==> src/rtl/sha256_block_sequencer.sv <==
// Sequences padded 512-bit blocks through an external SHA-256 compressor,
// chaining intermediate hashes and presenting the final digest on a valid/ready port.
module sha256_block_sequencer #(
  parameter logic [255:0] IV             = 256'h6a09e667bb67ae853c6ef372a54ff53a510e527f9b05688c1f83d9ab5be0cd19,
  parameter int unsigned  TIMEOUT_CYCLES = 64
) (
  input  logic         clk,
  input  logic         rst_n,
  input  logic         blk_valid,
  output logic         blk_ready,
  input  logic [511:0] blk_data,
  input  logic         blk_last,
  output logic         digest_valid,
  input  logic         digest_ready,
  output logic [255:0] digest,
  output logic         busy,
  output logic         err_timeout,
  output logic         core_start,
  output logic [511:0] core_block,
  output logic [255:0] core_hash_in,
  input  logic         core_ready,
  input  logic         core_done,
  input  logic [255:0] core_hash
);

  localparam int unsigned BLK_W  = 512;
  localparam int unsigned HASH_W = 256;
  localparam int unsigned ENT_W  = BLK_W + 1;
  localparam int unsigned TMO_W  = $clog2(TIMEOUT_CYCLES) + 1;

  typedef enum logic [1:0] {S_IDLE, S_WAIT, S_OUT, S_ERR} state_e;

  state_e             state_q, state_d;
  logic [ENT_W-1:0]   fifo_q [2];
  logic               wr_ptr_q, wr_ptr_d;
  logic               rd_ptr_q, rd_ptr_d;
  logic [1:0]         count_q, count_d;
  logic [HASH_W-1:0]  h_q, h_d;
  logic [HASH_W-1:0]  digest_q, digest_d;
  logic [HASH_W-1:0]  hash_in_q, hash_in_d;
  logic [BLK_W-1:0]   block_q, block_d;
  logic               start_q, start_d;
  logic               dvalid_q, dvalid_d;
  logic               err_q, err_d;
  logic               last_q, last_d;
  logic [TMO_W-1:0]   tmo_q, tmo_d;
  logic               push, pop, fifo_empty, fifo_full;

  assign fifo_empty = (count_q == 2'd0);
  assign fifo_full  = (count_q == 2'd2);
  assign blk_ready  = !fifo_full && (state_q != S_ERR);
  assign busy       = (state_q != S_IDLE) || !fifo_empty;
  assign push       = blk_valid && blk_ready;
  assign pop        = (state_q == S_IDLE) && !fifo_empty && core_ready;

  assign digest       = digest_q;
  assign digest_valid = dvalid_q;
  assign err_timeout  = err_q;
  assign core_start   = start_q;
  assign core_block   = block_q;
  assign core_hash_in = hash_in_q;

  // FIFO storage carries no reset; occupancy is tracked by count_q
  always_ff @(posedge clk) begin
    if (push) fifo_q[wr_ptr_q] <= {blk_last, blk_data};
  end

  always_ff @(posedge clk) begin
    if (!rst_n) begin
      state_q   <= S_IDLE;
      wr_ptr_q  <= 1'b0;
      rd_ptr_q  <= 1'b0;
      count_q   <= 2'd0;
      h_q       <= IV;
      digest_q  <= '0;
      hash_in_q <= '0;
      block_q   <= '0;
      start_q   <= 1'b0;
      dvalid_q  <= 1'b0;
      err_q     <= 1'b0;
      last_q    <= 1'b0;
      tmo_q     <= '0;
    end else begin
      state_q   <= state_d;
      wr_ptr_q  <= wr_ptr_d;
      rd_ptr_q  <= rd_ptr_d;
      count_q   <= count_d;
      h_q       <= h_d;
      digest_q  <= digest_d;
      hash_in_q <= hash_in_d;
      block_q   <= block_d;
      start_q   <= start_d;
      dvalid_q  <= dvalid_d;
      err_q     <= err_d;
      last_q    <= last_d;
      tmo_q     <= tmo_d;
    end
  end

  always_comb begin
    state_d   = state_q;
    wr_ptr_d  = wr_ptr_q;
    rd_ptr_d  = rd_ptr_q;
    count_d   = count_q;
    h_d       = h_q;
    digest_d  = digest_q;
    hash_in_d = hash_in_q;
    block_d   = block_q;
    start_d   = 1'b0;
    dvalid_d  = dvalid_q;
    err_d     = err_q;
    last_d    = last_q;
    tmo_d     = tmo_q;

    if (push) wr_ptr_d = ~wr_ptr_q;
    if (pop)  rd_ptr_d = ~rd_ptr_q;
    case ({push, pop})
      2'b10:   count_d = count_q + 2'd1;
      2'b01:   count_d = count_q - 2'd1;
      default: count_d = count_q;
    endcase

    unique case (state_q)
      S_IDLE: begin
        if (pop) begin
          {last_d, block_d} = fifo_q[rd_ptr_q];
          hash_in_d = h_q;
          start_d   = 1'b1;
          tmo_d     = '0;
          state_d   = S_WAIT;
        end
      end
      S_WAIT: begin
        // a done in the final allowed cycle takes priority over the timeout
        if (core_done) begin
          h_d = core_hash;
          if (last_q) begin
            digest_d = core_hash;
            dvalid_d = 1'b1;
            state_d  = S_OUT;
          end else begin
            state_d = S_IDLE;
          end
        end else begin
          tmo_d = tmo_q + TMO_W'(1);
          if (tmo_d == TMO_W'(TIMEOUT_CYCLES)) begin
            err_d   = 1'b1;
            state_d = S_ERR;
          end
        end
      end
      S_OUT: begin
        if (digest_ready) begin
          dvalid_d = 1'b0;
          h_d      = IV;
          state_d  = S_IDLE;
        end
      end
      S_ERR: begin
        state_d = S_ERR;
      end
      default: state_d = S_IDLE;
    endcase
  end

endmodule
==> config.mk <==
export PLATFORM = asap7
export DESIGN_NAME = sha256_block_sequencer
export DESIGN_NICKNAME = d
export VERILOG_FILES = /design/src/rtl/sha256_block_sequencer.sv
export SDC_FILE = /design/constraint.sdc
export NUM_CORES = 2
export LEC_CHECK = 0
export BUFFER_PORTS_ARGS = -buffer_cell BUFx2_ASAP7_75t_R
export CORE_AREA = 1 1 60.6 60.8
export CORNER = BC
export CTS_CLUSTER_SIZE = 25
export DETAILED_ROUTE_END_ITERATION = 10
export DIE_AREA = 0 0 61.6 61.8
export MAX_ROUTING_LAYER = M5
export PLACE_DENSITY = 0.59
export SYNTH_ARGS = -nofsm -noshare
export SYNTH_HDL_FRONTEND = slang
export SYNTH_SLANG_ARGS = --single-unit
==> constraint.sdc <==
# times in ps, capacitances in fF
create_clock -name clk -period 490 [get_ports clk]
set_input_delay 73.5 -clock clk [delete_from_list [all_inputs] [get_ports clk]]
set_output_delay 73.5 -clock clk [all_outputs]
set_load 2 [all_outputs]
=== After elaboration in Yosys (flattened, before gate mapping) ===
Memories as Yosys holds them, arrays and structs flattened. A register that Yosys moved wholly into a read port is not among the register bits.
Index checks and enable logic that the tools add are counted.

* Output and inout bits: 1029
* RAM bits: 1026
* Memories kept: 1
* Word-level logic and storage cells: 74
* Bits in registers: 784

* Reductions and logical operators: 22
* Equality and inequality tests: 14
* Bitwise gates (word level): 3
* Mux-type cells: 20
* Add/sub/neg operators: 3

{| class="wikitable"
|+ Memories
! memory !! depth !! bits a word !! rd ports !! clocked after memory_dff !! write ports !! line !! RTL
|-
| fifo_q || 2 || 513 || 1 || 1 || 1 || 34 || <nowiki>logic [ENT_W-1:0] fifo_q [2];</nowiki>
|}

{| class="wikitable"
|+ Operator list
! operator !! number
|-
| $mux 256 || 2
|-
| $pmux 256 s2 || 1
|-
| $reduce_and 3->1 || 5
|-
| $mux 7 || 2
|-
| $pmux 7 s2 || 1
|-
| $ne 2x2->1 const B || 6
|-
| $mux 2 || 5
|-
| $eq 2x2->1 const B || 4
|-
| $pmux 2 s4 || 1
|-
| $reduce_bool 2->1 || 4
|-
| $add 7x1->7 const B || 1
|-
| $eq 7x7->1 const B || 1
|-
| $mux 1 || 6
|-
| $eq 2x1->1 const B || 2
|-
| $logic_and 1x1->1 || 4
|-
| $logic_not 2->1 || 2
|-
| $pmux 2 s2 || 1
|-
| $reduce_and 2->1 || 2
|-
| $reduce_and 4->1 || 1
|-
| $logic_not 1->1 || 3
|-
| $ne 3x3->1 const B || 1
|-
| $not 1->1 || 3
|-
| $add 2x1->2 const B || 1
|-
| $pmux 1 s2 || 1
|-
| 2 further kinds || 2
|}

=== Logic depth before layout (Yosys ltp) ===
* Depth after elaboration: 6
* Depth in mapped cells: 8

=== Least setup slack after synthesis ===
OpenSTA, ideal clock, no wires.

* Path kind: input to register
* Start point: in core_done
* End point: reg digest_q[100] (netlist: digest[100])
* Arrival: 202.4 ps
* Path buffers: 3
* Stages: 7
* Setup time: 15.2 ps
* Data required time: 474.8 ps
* Slack: 272.4 ps
* Cell sequence: INVx1 -> OR4x1 -> BUFx2 -> BUFx3 -> BUFx2 -> NAND2x1 -> OA211x2

* Longest elaborated chain between the ends: 1

{| class="wikitable"
|+ Ends and longest elaborated chain
! what !! line !! RTL
|-
| start, declared || 22 || <nowiki>input logic core_done,</nowiki>
|-
| $reduce_and 3->1 (no source line) || - ||
|-
| end signal, assigned || 89 || <nowiki>digest_q <= digest_d;</nowiki>
|-
| end, declared || 39 || <nowiki>logic [HASH_W-1:0] digest_q, digest_d;</nowiki>
|}

No other way between the ends.
A chain may end at the register's enable or synchronous reset.

=== Final worst setup path ===
* Start point: reg state_q[0]
* End point: mem fifo_q[1][339] (netlist bit)

* Longest elaborated chain between the ends: 5

{| class="wikitable"
|+ Ends and longest elaborated chain
! what !! line !! RTL
|-
| start, declared || 33 || <nowiki>state_e state_q, state_d;</nowiki>
|-
| start signal, assigned || 84 || <nowiki>state_q <= state_d;</nowiki>
|-
| $ne 2x2->1 || 51 || <nowiki>assign blk_ready = !fifo_full && (state_q != S_ERR);</nowiki>
|-
| $logic_and 1x1->1 || 51 ||
|-
| $logic_and 1x1->1 || 53 || <nowiki>assign push = blk_valid && blk_ready;</nowiki>
|-
| $mux 1 || 65 || <nowiki>if (push) fifo_q[wr_ptr_q] <= {blk_last, blk_data};</nowiki>
|-
| $mux 1 (implied by the code) || 65 ||
|-
| end, declared || 34 ||
|}

No other way between the ends.

==> impl_results.md <==
- Status: complete, no violations
- # DRC: 0
- RSZ-0062 raised after global routing: no
- Synth top area cells: DFFHQNx1 52%, OA211x2 9.1%, AO21x1 7.1%, NOR2x1 6.8%, AOI211x1 6.2%
- Worst setup path start: state_q[0]
- TritonRoute pass-1 iters: 5
- Max Slew Vio Count: 0
- Die height: between 60 and 70 um
- Routability cong.: approximately 0.70
- Wl on M2: 15000 um
- Largest net degree at the start of global routing: 142
- Total track usage: 0.169
- Crit-path max FO: 119
- Worst Clk Skew: 14.9 ps
- Routed wire length: about 43000 um
- Register bit total from synthesis: 2323
- Placed cells: 11300
- Total Power: ~25 mW
- R2r setup slk: ~98 ps
- WHS Path Cells: 4
- Cts repair resizes: 0
- Hold endpoint: fifo_q[0][440]
- Worst skew pair latency: approximately 100 ps
- # setup viols final: 0
- Syn nets: just over 10000
- Reg2reg start: state_q[0]
- Power Density: between 10000 and 15000 mW/mm^2
- CTS tree: done
- Sequential element share of the synthesized area: 0.515
- Post-synth top area cell: DFFHQNx1
- WL per Instance: approximately 3.0 um
- Yosys warnings: 1
- Number of CTS-inserted buffers: 121
- IO buf count: 1803
- Crit start category: flop
- Worst Tran Pin Value: around 320 ps
- Max-cap violations: 0
- Reg clk slew, reported paths: 22 ps
- Syn Inst Count: ~9400
- Antenna-violating nets left: 0
- Minimum clock period: 392 ps
- Type of the worst setup path: flop to flop
- Fmax: 2550 MHz
- Setup TNS: 0 ps
- Ports: around 1800
- Max VDD drop: slightly above 9000 uV
- DRT iter0 DRCs: between 2000 and 2500
- Lkg Pwr: 1050 nW
- Commonest non-fill, non-tap cell in the layout: BUFx2
- Reg2reg end: fifo_q[1][339]
- Critical Path RT: about 580 ps
- Non-filler cells, final: 14300
- DR vias/cell: about 7.4
- Clock sink count: around 2300
- H-tree levels: 3
- Synth unique cells: 32
- Vias: approximately 110k
- Final nets: 14300
- Crit end category: flop
- GR Overflow Total: 0
- Reg2Reg Depth: 6
- CTS root buf: BUFx16f
- Worst Path Arrival: between 400 and 500 ps
- Routed M4 length: around 4900 um
- First-pass GRT wire length: 60600 um
- Min-Delay Startpoint: blk_data[440]
- Synth Cell Area: 0.00131 mm^2
- Vias in the first global route: between 90000 and 100k
- CTS max path bufs: 4
- # rows: roughly 220
- Worst relative slew slack: 0.0130
- Number of diodes: 0
- Most frequent cells in the layout: 4638 x BUFx2, 2322 x DFFHQNx1, 1294 x INVx1
- Die Area: approximately 0.0038 mm^2
- Synthesized area per cell: 0.140 um^2
- Hold Path Class: input pin to flop
- Chip width: 61.6 um
- Routed wl M3: about 22000 um
- Final Hold Fails: 0
- Area Overhead vs Synth: 29.4%
- Area share of the largest cell type after synthesis: 0.515
- Fin crit share: 0.801
- Dpl hpwl: about 31000 um
- Share of layout cells above drive strength 1: 0.484
- Initial Util: 0.370
- Core footprint: 0.00355 mm^2
kinds of logic after synthesis:
kind of cell,after synthesis,share of synthesized area
and+or+nand+nor,2142,0.143
AOI/OAI and AO/OA,2839,0.252
buffers and inverters,2069,0.0897
xor gates and xnor gates,3,0.000366
DFF,2323,0.515
registers in the layout, indices dropped and copies added, names as in the netlist, 2 cells and up:
signal        count
count_q           2
state_q           2
digest          256
core_hash_in    256
tmo_q             7
core_block      512
fifo_q         1026
h_q             256
routing by layer:
metal  vias to the layer above  track usage  part of all wire
M4                        1424       0.0494              0.11
M5                           0       0.0330             0.044
M3                        7317        0.277              0.50
M1                       39300            -                 -
M6                           0            -                 0
M7                           -            -                 0
M2                       57800        0.273              0.35
critical path: stages (launching register included):
cell and delay [ps]:
DFFHQNx1 65, OA21x2 37, OA211x2 60, BUFx24 43, NOR2x1 26, AO21x1 17, BUFx2 14
worst max-delay path by stage:
| stage | end |
|---|---|
| after global placement | core_block[377] |
| after detailed placement | core_block[379] |
| after CTS | busy |
| after floorplan | digest[100] |
| final | fifo_q[1][339] |
| after global routing | fifo_q[1][339] |
metrics by stage:
step                instance area (um^2)  setup slack (ps)  utilization  hold WS [ps]
global placement                    1430               154        0.401          36.2
floorplan                           1310               272            -          35.6
global route                        1700              83.0        0.479        0.0259
detailed placement                  1430               143        0.401          36.5
CTS                                 1660               135        0.468         -35.2
finish                              1700              97.5        0.479          10.9
area by class of cell:
| type | instances | area [um^2] |
|---|---|---|
| Clock buffer | 194 | 65.0 |
| Multi-Input combinational cell | 4984 | 520 |
| Fill cell | 16900 | 1850 |
| Clock inverter | 26 | 4.21 |
| Timing Repair Buffer | 4808 | 359 |
| Inverter | 1298 | 56.9 |
| Sequential cell | 2323 | 677 |
| Tap cell | 665 | 19.4 |
synth_stat cells, drive strengths merged:
master	instances
NAND2	440
AND4	1
OA211	1029
NAND3	1
AO32	120
AO221	1
AND3	11
XNOR2	1
AND5	1
XOR2	2
OR4	5
OA21	4
AND2	56
OAI21	2
OR3	127
AOI22	138
OR2	470
AO21	1074
BUF	771
OR5	1
INV	1298
NOR2	1029
AOI21	2
AOI211	469
DFFHQN	2323
where the power goes:
group / leakage, nW / switching, mW / internal [mW]
Clock: 68.5 / 2.65 / 3.98
Combinational: 617 / 3.55 / 3.68
Sequential: 367 / 1.15 / 10.3
repair_timing:
action | CTS | global route
hold buffers | 2297 | 521
setup buffers | 0 | 0
hold endpoints to repair | 1544 | 509
Power figures use the tool's default switching activity.
